--- src/rtl/fib_job_scheduler_if.sv ---
// Client and generator channels of fib_job_scheduler.
// master = environment (requesters + generator), slave = the scheduler itself.
interface fib_job_scheduler_if #(
  parameter int N_REQ = 4,
  parameter int WIDTH = 32
);
  logic [N_REQ-1:0]       req;
  logic [N_REQ*WIDTH-1:0] req_max;
  logic [N_REQ-1:0]       grant;
  logic                   busy;
  logic                   term_valid;
  logic [WIDTH-1:0]       term_data;
  logic                   job_done;
  logic                   job_err;
  logic                   gen_rst;
  logic                   gen_enable;
  logic [WIDTH-1:0]       gen_max_value;
  logic [WIDTH-1:0]       gen_fib_out;
  logic                   gen_done;

  modport master (
    output req, req_max, gen_fib_out, gen_done,
    input  grant, busy, term_valid, term_data, job_done, job_err,
           gen_rst, gen_enable, gen_max_value
  );

  modport slave (
    input  req, req_max, gen_fib_out, gen_done,
    output grant, busy, term_valid, term_data, job_done, job_err,
           gen_rst, gen_enable, gen_max_value
  );
endinterface

--- src/rtl/fib_job_scheduler.sv ---
// Round-robin scheduler sharing one Fibonacci generator among N_REQ requesters.
// Optional RUN-cycle watchdog enabled by defining FIB_SCHED_TIMEOUT_EN.
module fib_job_scheduler #(
  parameter int N_REQ   = 4,
  parameter int WIDTH   = 32,
  parameter int TIMEOUT = 64
) (
  input logic                clk,
  input logic                rst,
  fib_job_scheduler_if.slave bus
);
  localparam int IDX_W = (N_REQ > 1) ? $clog2(N_REQ) : 1;

  typedef enum logic [2:0] {
    IDLE  = 3'd0,
    ARB   = 3'd1,
    CLR   = 3'd2,
    RUN   = 3'd3,
    DRAIN = 3'd4
  } state_t;

  state_t           state_r, state_s;
  logic [IDX_W-1:0] rr_r, rr_s, owner_r, owner_s, winner_s, idx_s;
  logic             winner_found_s;
  logic [N_REQ-1:0] grant_r, grant_s;
  logic [WIDTH-1:0] max_r, max_s, term_data_r, term_data_s;
  logic             job_err_r, job_err_s;
  logic             busy_r, term_valid_r, job_done_r, gen_rst_r, gen_enable_r;
  logic             timeout_s;

`ifdef FIB_SCHED_TIMEOUT_EN
  localparam int CNT_W = $clog2(TIMEOUT + 1);
  logic [CNT_W-1:0] run_cnt_r;

  // Count RUN cycles; zero outside RUN so the first RUN cycle sees 0.
  always_ff @(posedge clk or negedge rst) begin
    if (!rst) begin
      run_cnt_r <= {CNT_W{1'b0}};
    end else if (state_r == RUN) begin
      run_cnt_r <= run_cnt_r + CNT_W'(1);
    end else begin
      run_cnt_r <= {CNT_W{1'b0}};
    end
  end

  assign timeout_s = (run_cnt_r == CNT_W'(TIMEOUT - 1));
`else
  assign timeout_s = 1'b0;
`endif

  // Round-robin search: walk offsets high to low so the nearest set bit wins.
  always_comb begin
    winner_s       = rr_r;
    winner_found_s = 1'b0;
    idx_s          = rr_r;
    for (int i = N_REQ - 1; i >= 0; i--) begin
      idx_s = IDX_W'((int'(rr_r) + i) % N_REQ);
      if (bus.req[idx_s]) begin
        winner_s       = idx_s;
        winner_found_s = 1'b1;
      end else begin
        winner_found_s = winner_found_s;
      end
    end
  end

  // Next-state and next-value logic for the job sequence.
  always_comb begin
    state_s     = state_r;
    grant_s     = grant_r;
    max_s       = max_r;
    owner_s     = owner_r;
    rr_s        = rr_r;
    job_err_s   = job_err_r;
    term_data_s = term_data_r;
    case (state_r)
      IDLE: begin
        if (|bus.req) begin
          state_s = ARB;
        end else begin
          state_s = IDLE;
        end
      end
      ARB: begin
        if (winner_found_s) begin
          state_s = CLR;
          owner_s = winner_s;
          grant_s = N_REQ'(1) << winner_s;
          max_s   = bus.req_max[winner_s*WIDTH +: WIDTH];
        end else begin
          state_s = IDLE;
        end
      end
      CLR: begin
        state_s = RUN;
      end
      RUN: begin
        term_data_s = bus.gen_fib_out;
        // Completion has priority over withdrawal and timeout.
        if (bus.gen_done) begin
          state_s   = DRAIN;
          job_err_s = 1'b0;
        end else if (!bus.req[owner_r] || timeout_s) begin
          state_s   = DRAIN;
          job_err_s = 1'b1;
        end else begin
          state_s = RUN;
        end
      end
      DRAIN: begin
        state_s = IDLE;
        grant_s = {N_REQ{1'b0}};
        if (owner_r == IDX_W'(N_REQ - 1)) begin
          rr_s = {IDX_W{1'b0}};
        end else begin
          rr_s = owner_r + IDX_W'(1);
        end
      end
      default: begin
        state_s = IDLE;
        grant_s = {N_REQ{1'b0}};
      end
    endcase
  end

  // State register.
  always_ff @(posedge clk or negedge rst) begin
    if (!rst) begin
      state_r <= IDLE;
    end else begin
      state_r <= state_s;
    end
  end

  // Registered outputs, derived from the upcoming state so they align with it.
  always_ff @(posedge clk or negedge rst) begin
    if (!rst) begin
      grant_r      <= {N_REQ{1'b0}};
      max_r        <= {WIDTH{1'b0}};
      owner_r      <= {IDX_W{1'b0}};
      rr_r         <= {IDX_W{1'b0}};
      job_err_r    <= 1'b0;
      term_data_r  <= {WIDTH{1'b0}};
      busy_r       <= 1'b0;
      term_valid_r <= 1'b0;
      job_done_r   <= 1'b0;
      gen_rst_r    <= 1'b1;
      gen_enable_r <= 1'b0;
    end else begin
      grant_r      <= grant_s;
      max_r        <= max_s;
      owner_r      <= owner_s;
      rr_r         <= rr_s;
      job_err_r    <= job_err_s;
      term_data_r  <= term_data_s;
      busy_r       <= (state_s != IDLE);
      term_valid_r <= (state_r == RUN) && (state_s == RUN);
      job_done_r   <= (state_s == DRAIN);
      gen_rst_r    <= (state_s == IDLE) || (state_s == ARB) || (state_s == CLR);
      gen_enable_r <= (state_s == RUN);
    end
  end

  assign bus.grant         = grant_r;
  assign bus.busy          = busy_r;
  assign bus.term_valid    = term_valid_r;
  assign bus.term_data     = term_data_r;
  assign bus.job_done      = job_done_r;
  assign bus.job_err       = job_err_r;
  assign bus.gen_rst       = gen_rst_r;
  assign bus.gen_enable    = gen_enable_r;
  assign bus.gen_max_value = max_r;
endmodule
--- src/flat_wrapper.sv ---
// flat-port wrapper written by rule: the top's interface ports become plain ports
module fib_job_scheduler_flat 
#(
  parameter int N_REQ   = 4,
  parameter int WIDTH   = 32,
  parameter int TIMEOUT = 64
)
  (clk, rst, bus_req, bus_req_max, bus_gen_fib_out, bus_gen_done, bus_grant, bus_busy, bus_term_valid, bus_term_data, bus_job_done, bus_job_err, bus_gen_rst, bus_gen_enable, bus_gen_max_value);
  fib_job_scheduler_if #(.N_REQ(N_REQ), .WIDTH(WIDTH)) bus_i ();
  input logic clk;
  input logic rst;
  input wire logic [$bits(bus_i.req)-1:0] bus_req;
  input wire logic [$bits(bus_i.req_max)-1:0] bus_req_max;
  input wire logic [$bits(bus_i.gen_fib_out)-1:0] bus_gen_fib_out;
  input wire logic [$bits(bus_i.gen_done)-1:0] bus_gen_done;
  output wire logic [$bits(bus_i.grant)-1:0] bus_grant;
  output wire logic [$bits(bus_i.busy)-1:0] bus_busy;
  output wire logic [$bits(bus_i.term_valid)-1:0] bus_term_valid;
  output wire logic [$bits(bus_i.term_data)-1:0] bus_term_data;
  output wire logic [$bits(bus_i.job_done)-1:0] bus_job_done;
  output wire logic [$bits(bus_i.job_err)-1:0] bus_job_err;
  output wire logic [$bits(bus_i.gen_rst)-1:0] bus_gen_rst;
  output wire logic [$bits(bus_i.gen_enable)-1:0] bus_gen_enable;
  output wire logic [$bits(bus_i.gen_max_value)-1:0] bus_gen_max_value;
  assign bus_i.req = bus_req;
  assign bus_i.req_max = bus_req_max;
  assign bus_i.gen_fib_out = bus_gen_fib_out;
  assign bus_i.gen_done = bus_gen_done;
  assign bus_grant = bus_i.grant;
  assign bus_busy = bus_i.busy;
  assign bus_term_valid = bus_i.term_valid;
  assign bus_term_data = bus_i.term_data;
  assign bus_job_done = bus_i.job_done;
  assign bus_job_err = bus_i.job_err;
  assign bus_gen_rst = bus_i.gen_rst;
  assign bus_gen_enable = bus_i.gen_enable;
  assign bus_gen_max_value = bus_i.gen_max_value;
  fib_job_scheduler #(.N_REQ(N_REQ), .WIDTH(WIDTH), .TIMEOUT(TIMEOUT)) u_core (.clk(clk), .rst(rst), .bus(bus_i));
endmodule
--- config.mk ---
export PLATFORM = asap7
export DESIGN_NAME = fib_job_scheduler_flat
export DESIGN_NICKNAME = d
export VERILOG_FILES = /design/src/rtl/fib_job_scheduler_if.sv /design/src/rtl/fib_job_scheduler.sv /design/src/flat_wrapper.sv
export SDC_FILE = /design/constraint.sdc
export NUM_CORES = 1
export LEC_CHECK = 0
export ABC_AREA = 1
export BUFFER_PORTS_ARGS = -buffer_cell BUFx2_ASAP7_75t_R
export CAP_MARGIN = 10
export CORE_MARGIN = 0.5
export CORE_UTILIZATION = 53
export CORNER = TC
export CTS_BUF_LIST = BUFx8_ASAP7_75t_R
export CTS_CLUSTER_SIZE = 25
export DETAILED_ROUTE_END_ITERATION = 7
export PLACE_DENSITY = 0.91
export SLEW_MARGIN = 10
export SYNTH_ARGS = -nofsm -noshare
export SYNTH_HDL_FRONTEND = slang
export SYNTH_SLANG_ARGS = --single-unit
--- constraint.sdc ---
# times in ps, capacitances in fF
create_clock -name clk -period 470 [get_ports clk]
set_clock_uncertainty 20 [all_clocks]
set_input_delay 47 -clock clk [delete_from_list [all_inputs] [get_ports clk]]
set_output_delay 47 -clock clk [all_outputs]
set_load 3 [all_outputs]
==> results_dict.tcl, run 1 <==
set metrics [dict create \
    status "completed" \
    synth.distinct_cells 25 \
    worstPathArrival_ps 435 \
    power_density_mw_per_mm2 18530 \
    final_cell_mix "BUFx2 (246), OAI21x1 (127), AOI21x1 (103), INVx1 (93), NOR2x1 (82)" \
    fp.coreArea_sq_um 155.6 \
    final-setup-viol-count 0 \
    die_x_um 13.57 \
    worst_setup_path_end_kind "flop" \
    avgSynthCellArea_sq_um 0.1281 \
    place_inst 1029 \
    power.leakage_nw 72.20 \
    instances_no_fill 1052 \
    rsz0062_at_grt "no" \
    grt_start_max_net_pins 61 \
    vias_per_cell 6.670 \
    slew_headroom_pct 27.05 \
    async_flop_share_pct 100.0 \
    max-clock-path-buffers 2 \
    drive_above_1_share_pct 30.42 \
    antenna_cells 0 \
    cts_resized 0 \
    worst_pin_slew_ps 233.4 \
    ir_drop_v 0.008192 \
    crit_type "flop to flop" \
    syn_inst 654 \
    wl_per_cell_um 1.830 \
    tns_ps 0 \
    drt_pass1_iterations 5 \
    cts_tree "built" \
    finalWirelength_um 1925 \
    ys_seq_elements 80 \
    areaGrowthSynthToFinish_pct 29.24 \
    port_buffers 240 \
    drt_iter0_markers 169 \
    vias 7017 \
    ctsHtreeMaxLevel 3 \
    crit_path_start_kind "flop" \
    pre_cts_ws_ps 19.39 \
    p_total_mw 2.006 \
    final_area_sq_um 108.3 \
    clk_latency_ps 55 \
    hp-class "input pin to flop" \
    setup_slack_ps 48.50 \
    grt_pass1_wl_um 3055 \
    nets 1122 \
    cts_root_buf "BUFx8" \
    overflow 0 \
    crit_fanout 25 \
    placed_area_sq_um 104.9 \
    period_minus_slack_ps 421.5 \
    gp_congestion 0.5838 \
    ys.flop_type "DFFASRHQNx1" \
    seq_area_frac_synth_pct 36.21 \
    grtUsageTotal_pct 13.05 \
    cts_made_buffers 9 \
    dp_hpwl_um 1450 \
    initial_core_util_pct 53.83 \
    fmax_ghz 2.372 \
    finalCritPeriodShare_pct 89.68 \
    cts_sinks 80 \
    hold_viol 0 \
    crit_required_ps 483 \
    grt_pass1_vias 6722 \
    report.final.slew_viol_count 0 \
    layout_commonest_cell "BUFx2" \
    io_pins 241 \
    fp.dieArea_sq_um 184.2 \
    drc 0 \
    ys.warnings.count 1 \
    synth_area_sq_um 83.76 \
    clk_pin_slew_worst_paths_ps 20 \
    postRouteAntennaNets 0 \
    rows 46 \
    die_h_um 13.57 \
    drv_cap 0 \
]
[per-stage QoR]
step | util (%) | hold slack (ps)
6_report | 69.57 | 2.971
5_1_grt | 69.57 | 0.4726
4_1_cts | 69.48 | 2.268
3_5_place_dp | 67.41 | 49.75
3_3_place_gp | 67.41 | 47.80
2_1_floorplan | - | 0.3324
[synth_stat cells (2+ instances only)]
master | instances | area share [%]
BUFx3 | 14 | 1.5
AO32x1 | 4 | 0.56
INVx2 | 4 | 0.28
AO21x1 | 44 | 4.6
AOI21x1 | 103 | 14
BUFx4 | 2 | 0.24
NAND2x1 | 15 | 1.6
OAI21x1 | 127 | 18
AND2x2 | 7 | 0.73
NOR3x2 | 2 | 0.70
BUFx6f | 4 | 0.70
INVx1 | 93 | 4.9
AND3x1 | 36 | 3.8
NOR2x1 | 82 | 8.6
BUFx2 | 28 | 2.4
DFFASRHQNx1 | 80 | 36
[report_power, final]
part | total [mW] | internal (mW) | switching [mW] | leakage, nW
clock | 0.164 | 0.0758 | 0.0878 | 3.14
sequential | 0.386 | 0.349 | 0.0369 | 14.1
combinational | 1.46 | 0.505 | 0.951 | 55.0
total | 2.01 | 0.930 | 1.08 | 72.2
[cell families after synthesis]
group	Yosys count	share of synthesized area [%]
xor gates and xnor gates	3	0.6092
and+or+nand+nor	145	15.72
other	1	0.05222
buffers and inverters	146	10.11
AOI/OAI and AO/OA	279	37.30
DFF	80	36.21
[area by class of cell]
class | count | area, sq um
Fill cell | 792 | 47.34
Multi-Input combinational cell | 427 | 44.92
Sequential cell | 80 | 30.33
Timing Repair Buffer | 260 | 19.74
Inverter | 97 | 4.301
Tie cell | 80 | 3.499
Tap cell | 92 | 2.683
Clock buffer | 9 | 1.575
Clock inverter | 7 | 1.210
[metal layers]
layer  vias up  track usage [%]  wire (um)
M4         129            6.229        306
M3         597            25.18        914
M6           0                0          0
M2        3627            28.20        586
M5           0            4.794        117
M7           -                0          0
M1        2664                -          -
[registers in the layout, summed over array words and instances, names as in the netlist]
signal	count
u_core.rr_r	2
u_core.bus.busy	1
u_core.bus.term_data	32
u_core.bus.job_done	1
u_core.owner_r	2
u_core.bus.gen_max_value	32
u_core.bus.gen_enable	1
u_core.bus.grant	4
u_core.bus.job_err	1
u_core.state_r	2
u_core.bus.term_valid	1
u_core.bus.gen_rst	1
[worst max-delay path: stages, from the launching register on]
cell and delay, ps:
DFFASRHQNx1 69, BUFx6f 29, XOR2x1 34, OAI21x1 24, NAND2x1 26, AOI21x1 28, NOR3x2 44, BUFx6f 43
OAI21x1 18, AOI21x1 17, NOR2x1 18, AOI21x1 13
[timing repair]
action	CTS	global route
hold endpoints to repair	6	0
setup buffers	0	1
hold buffers	6	0
setup endpoints to repair	0	2
[final timing paths]
path | depth (start not counted) | slack (ps) | end | startpoint
max | 11 | 48 | u_core.bus.gen_max_value[8] | u_core.rr_r[0]
min | 3 | 3 | u_core.bus.term_data[24] | bus_gen_fib_out[24]
max reg2reg | 11 | 48 | u_core.bus.gen_max_value[8] | u_core.rr_r[0]
min reg2reg | 2 | 48 | u_core.bus.grant[0] | u_core.bus.grant[0]
max in group asynchronous | 2 | 307 | u_core.bus.gen_max_value[5] | rst
min in group asynchronous | 1 | 8 | u_core.bus.term_data[30] | rst
(Power assumes the default switching activity.)
==> inputs of run 2 (changes only) <==
- CORE_ASPECT_RATIO: not set -> 0.7
- clock period: 470 -> 410 ps (I/O delays scaled with it)
==> results_dict.tcl, run 2 (synthesis results as in run 1) <==
set metrics [dict create \
    nets 1161 \
    power.leakage_nw 75.38 \
    worst_pin_slew_ps 183.2 \
    path_cells "BUFx4f > AND2x2 > OAI21x1 > NAND2x1 > INVx2 > OAI21x1 > AOI21x1 > BUFx10 > OAI21x1 > AOI21x1 > NOR2x1 > AOI21x1" \
    grt_pass1_wl_um 3240 \
    crit_path_start "u_core.rr_r[0]" \
    clk_latency_ps 55 \
    timing.rr.start "u_core.rr_r[0]" \
    clk_pin_slew_worst_paths_ps 17 \
    crit_fanout 40 \
    grt_start_max_net_pins 50 \
    fill_cells 841 \
    fp.dieArea_sq_um 184.6 \
    initial_core_util_pct 54.58 \
    final_cell_mix "BUFx2 (278), OAI21x1 (127), AOI21x1 (103), INVx1 (94), NOR2x1 (82)" \
    cp_slowest_cell "DFFASRHQNx1" \
    drv_cap 0 \
    hp-class "input pin to flop" \
    drc 0 \
    tns_ps 0 \
    drt_iter0_markers 163 \
    grt_pass1_vias 6958 \
    cts_sinks 80 \
    ir_drop_v 0.008781 \
    power_density_mw_per_mm2 20970 \
    areaGrowthSynthToFinish_pct 31.68 \
    r2r-end "u_core.bus.gen_max_value[19]" \
    utilization_pct 71.87 \
    pre_cts_ws_ps -1.010 \
    period_minus_slack_ps 404.4 \
    worstHoldStart "bus_gen_fib_out[25]" \
    wl_m3_um 915 \
    die_x_um 16.03 \
    vias_per_cell 6.797 \
    crit_path_start_kind "flop" \
    final-setup-viol-count 0 \
    wl_per_cell_um 1.856 \
    cts_tree "built" \
    finalCritPeriodShare_pct 98.63 \
    rsz0062_at_grt "no" \
    report.final.slew_viol_count 0 \
    pwr-share-clk_pct 7.1 \
    place_inst 1020 \
    ctsHtreeMaxLevel 3 \
    setup_slack_ps 5.597 \
    status "completed" \
    comb_power_share_pct 73.6 \
    worstPathArrival_ps 417 \
    critPathMaxStageDelay_ps 67 \
    worst_setup_path_end_kind "flop" \
    drive_above_1_share_pct 32.97 \
    cts_root_buf "BUFx8" \
    r2r_cells 12 \
    hold_viol 0 \
    internal_power_mw 1.086 \
    layout_commonest_cell "BUFx2" \
    worstHoldPathCells 3 \
    rows 38 \
    overflow 0 \
    io_pins 241 \
    drt_pass1_iterations 3 \
    die_h_um 11.52 \
    regToRegSetupSlack_ps 6 \
    port_buffers 240 \
    wl_m2_um 694 \
    hold_end "u_core.bus.term_data[25]" \
    slew_headroom_pct 42.74 \
    max-clock-path-buffers 2 \
    instances_no_fill 1074 \
    fmax_ghz 2.473 \
    dp_hpwl_um 1480 \
    p_total_mw 2.313 \
    crit_required_ps 422 \
    crit_type "flop to flop" \
    seq_power_share_pct 19.2 \
    antenna_cells 0 \
    gp_congestion 0.5756 \
    vias 7300 \
    postRouteAntennaNets 0 \
    grtUsageTotal_pct 13.34 \
    swShare_pct 53.04 \
    wl_m4_um 277 \
    p_sw_mw 1.227 \
    finalWirelength_um 1993 \
    cts_made_buffers 9 \
    fp.coreArea_sq_um 153.5 \
]
[run 2: changes by cell type in the layout (fill, tap and decap cells not counted), moves of 2 or more]
cell | before | now
BUFx10 | 1 | 3
BUFx2 | 246 | 278
BUFx3 | 5 | 8
CKINVDCx6p67 | 2 | 0
INVx6 | 3 | 1
[run 2: cell type report]
| class | instances | area (sq um) | area share (%) |
|---|---|---|---|
| Tap cell | 76 | 2.216 | 2.009 |
| Clock buffer | 9 | 1.575 | 1.428 |
| Sequential cell | 80 | 30.33 | 27.49 |
| Clock inverter | 6 | 0.4520 | 0.4098 |
| Inverter | 97 | 4.301 | 3.900 |
| Tie cell | 80 | 3.499 | 3.172 |
| Multi-Input combinational cell | 427 | 44.92 | 40.73 |
| Timing Repair Buffer | 299 | 23.01 | 20.86 |
[run 2: stage by stage]
| step | hold WS (ps) | instance area, sq um |
|---|---|---|
| after floorplan | -5.668 | 87.22 |
| after global placement | 47.67 | 105.2 |
| after detailed placement | 48.44 | 105.2 |
| after CTS | 0.3609 | 109.9 |
| after global routing | 1.152 | 110.3 |
| final | 2.448 | 110.3 |
[run 2: worst max-delay path by stage]
stage / endpoint / cells after the start
4_1_cts: u_core.bus.gen_max_value[24] / 12
2_1_floorplan: u_core.bus.gen_max_value[20] / 13
6_report: u_core.bus.gen_max_value[19] / 12
5_1_grt: u_core.bus.gen_max_value[24] / 12
3_5_place_dp: u_core.bus.gen_max_value[24] / 12
3_3_place_gp: u_core.bus.gen_max_value[0] / 12
[run 2: critical path: cells and delay by family, from the launching register on]
family / cells / cell delay [ps]
AOI/OAI and AO/OA: 6 / 106
buffers and inverters: 3 / 82
DFF: 1 / 67
and+or+nand+nor: 3 / 72
[run 2: timing repair]
item	in CTS	in global routing
setup buffers	0	1
gates resized for setup	0	5
hold endpoints to repair	64	1
hold buffers	37	1
setup endpoints to repair	0	23
[run 2: layer usage]
metal	vias up	track usage, %
M7	-	0
M6	0	0
M5	2	4.078
M4	154	4.947
M3	624	25.06
M2	3780	31.83
M1	2740	-
[run 2: power by group through the flow]
stage | combinational, mW | clock [mW] | sequential [mW]
finish | 1.70 | 0.165 | 0.445
global route | 1.78 | 0.173 | 0.450
CTS | 1.69 | 0.166 | 0.445
detailed placement | 1.68 | 0 | 0.450
global placement | 1.66 | 0 | 0.447
floorplan | 1.44 | 0 | 0.445
==> inputs of run 3 (changes only) <==
- CORE_MARGIN: 0.5 -> 3
- GPL_TIMING_DRIVEN: not set -> 0
- clock period: 410 -> 390 ps (I/O delays scaled with it)
==> results_dict.tcl, run 3 (synthesis results as in run 1) <==
set metrics [dict create \
    gp_congestion 0.5803 \
    final_area_sq_um 116.4 \
    vias 7785 \
    path_cells "BUFx6f > BUFx12f > NOR2x2 > OAI21x1 > NAND2x1 > INVx2 > OAI21x1 > AOI21x1 > BUFx2 > BUFx3 > OAI21x1 > AOI21x1 > NOR2x1 > AOI21x1" \
    status "finished, violations left" \
    hp-class "input pin to flop" \
    die_x_um 21.03 \
    port_buffers 240 \
    die_h_um 16.52 \
    cts_root_buf "BUFx8" \
    violations "setup timing" \
    final_cell_mix "BUFx2 (321), OAI21x1 (127), AOI21x1 (103), INVx1 (94)" \
    crit_fanout 10 \
    report.final.slew_viol_count 0 \
    worst_pin_slew_ps 75.41 \
    drt_pass1_iterations 4 \
    fmax_ghz 2.562 \
    path_buf_inv 5 \
    cts_sinks 80 \
    initial_core_util_pct 54.58 \
    grt_pass1_wl_um 4145 \
    crit_path_start_kind "flop" \
    antenna_cells 0 \
    grt_busiest_layer "M2" \
    final-setup-viol-count 2 \
    cts_made_buffers 9 \
    worst_setup_path_end_kind "flop" \
    finalWirelength_um 2836 \
    postRouteAntennaNets 0 \
    slew_headroom_pct 76.43 \
    grtUsagem4_pct 6.552 \
    ctsHtreeMaxLevel 3 \
    crit_type "flop to flop" \
    nets 1226 \
    cts_tree "built" \
    cp_slowest_cell "DFFASRHQNx1" \
    power.leakage_nw 82.89 \
    rsz0062_at_grt "yes" \
    dp_hpwl_um 2315 \
    max-clock-path-buffers 2 \
    wl_per_cell_um 2.488 \
    cp_top_family "buffers and inverters" \
    fp.dieArea_sq_um 347.3 \
    drc 0 \
    drt_iter0_markers 137 \
    ir_drop_v 0.008522 \
    critPathMaxStageDelay_ps 67 \
    p_total_mw 2.593 \
    worst_hold_slack_ps 1.345 \
    finalCritPeriodShare_pct 100.1 \
    worstPathArrival_ps 406 \
    vias_per_cell 6.829 \
    drive_above_1_share_pct 37.50 \
    use_m2_pct 19.94 \
    overflow 0 \
    clk_latency_ps 56 \
    io_pins 241 \
    fp.coreArea_sq_um 153.5 \
    layout_commonest_cell "BUFx2" \
    hold_viol 0 \
    placed_area_sq_um 107.6 \
    areaGrowthSynthToFinish_pct 39.01 \
    grt_start_max_net_pins 39 \
    grt_pass1_vias 7291 \
    rows 38 \
    crit_required_ps 406 \
    period_minus_slack_ps 390.4 \
    setup_slack_ps -0.3666 \
    use_m3_pct 16.58 \
    clk_pin_slew_worst_paths_ps 17 \
    power_density_mw_per_mm2 22270 \
    grtUsageTotal_pct 9.606 \
    drv_cap 0 \
]
-- run 3: per-layer routing --
layer | routed length (um) | share of wire (%)
M2 | 886 | 31
M3 | 1146 | 40
M4 | 537 | 19
M5 | 266 | 9.4
M6 | 0 | 0
M7 | 0 | 0
-- run 3: path summary, 6_finish.rpt --
check                      cells after the start                           end  slack (ps)                 from
min reg2reg                                    2           u_core.bus.grant[2]          49  u_core.bus.grant[2]
max in group asynchronous                      5           u_core.bus.grant[1]         265                  rst
max                                           14   u_core.bus.gen_max_value[8]        -0.4       u_core.rr_r[0]
max reg2reg                                   14   u_core.bus.gen_max_value[8]        -0.4       u_core.rr_r[0]
min                                            5  u_core.bus.gen_max_value[14]           1      bus_req_max[78]
min in group asynchronous                      4       u_core.bus.term_data[8]           4                  rst
-- run 3: worst register-to-register path, stage delays in order, from the launching register on --
cell,delay (ps)
DFFASRHQNx1,67
BUFx6f,28
BUFx12f,20
NOR2x2,16
OAI21x1,22
NAND2x1,19
INVx2,12
OAI21x1,15
AOI21x1,14
BUFx2,30
BUFx3,41
OAI21x1,19
AOI21x1,15
NOR2x1,19
AOI21x1,15
-- run 3: area by class of cell --
type,count,area [sq um]
Clock inverter,7,0.7727
Sequential cell,80,30.33
Tie cell,80,3.499
Clock buffer,9,1.575
Timing Repair Buffer,315,24.10
Buffer,49,4.374
Fill cell,791,37.03
Tap cell,76,2.216
Multi-Input combinational cell,427,45.27
Inverter,97,4.301
-- run 3: power by group --
group,switching (mW),internal [mW]
Combinational,1.23,0.713
Clock,0.0956,0.0865
Sequential,0.0454,0.422
Total,1.37,1.22
-- run 3: through the flow --
step | utilization, % | setup TNS (ps) | instances | worst slack (ps)
2_1_floorplan | - | 0 | 733 | 26.05
3_3_place_gp | 69.68 | -6.140 | 1049 | -2.649
3_5_place_dp | 70.10 | -46.76 | 1051 | -4.444
4_1_cts | 74.57 | -0.2664 | 1128 | -0.2664
5_1_grt | 75.87 | -209.4 | 1140 | -11.77
6_report | 75.87 | -0.4245 | 1140 | -0.3666
-- run 3: repair_timing --
item / 4_1_cts / 5_1_grt
endpoints found under the setup margin: 5 / 32
hold buffers: 61 / 1
hold endpoints to repair: 88 / 1
setup buffers: 0 / 11
pin swaps: 0 / 6
resized for setup: 4 / 19
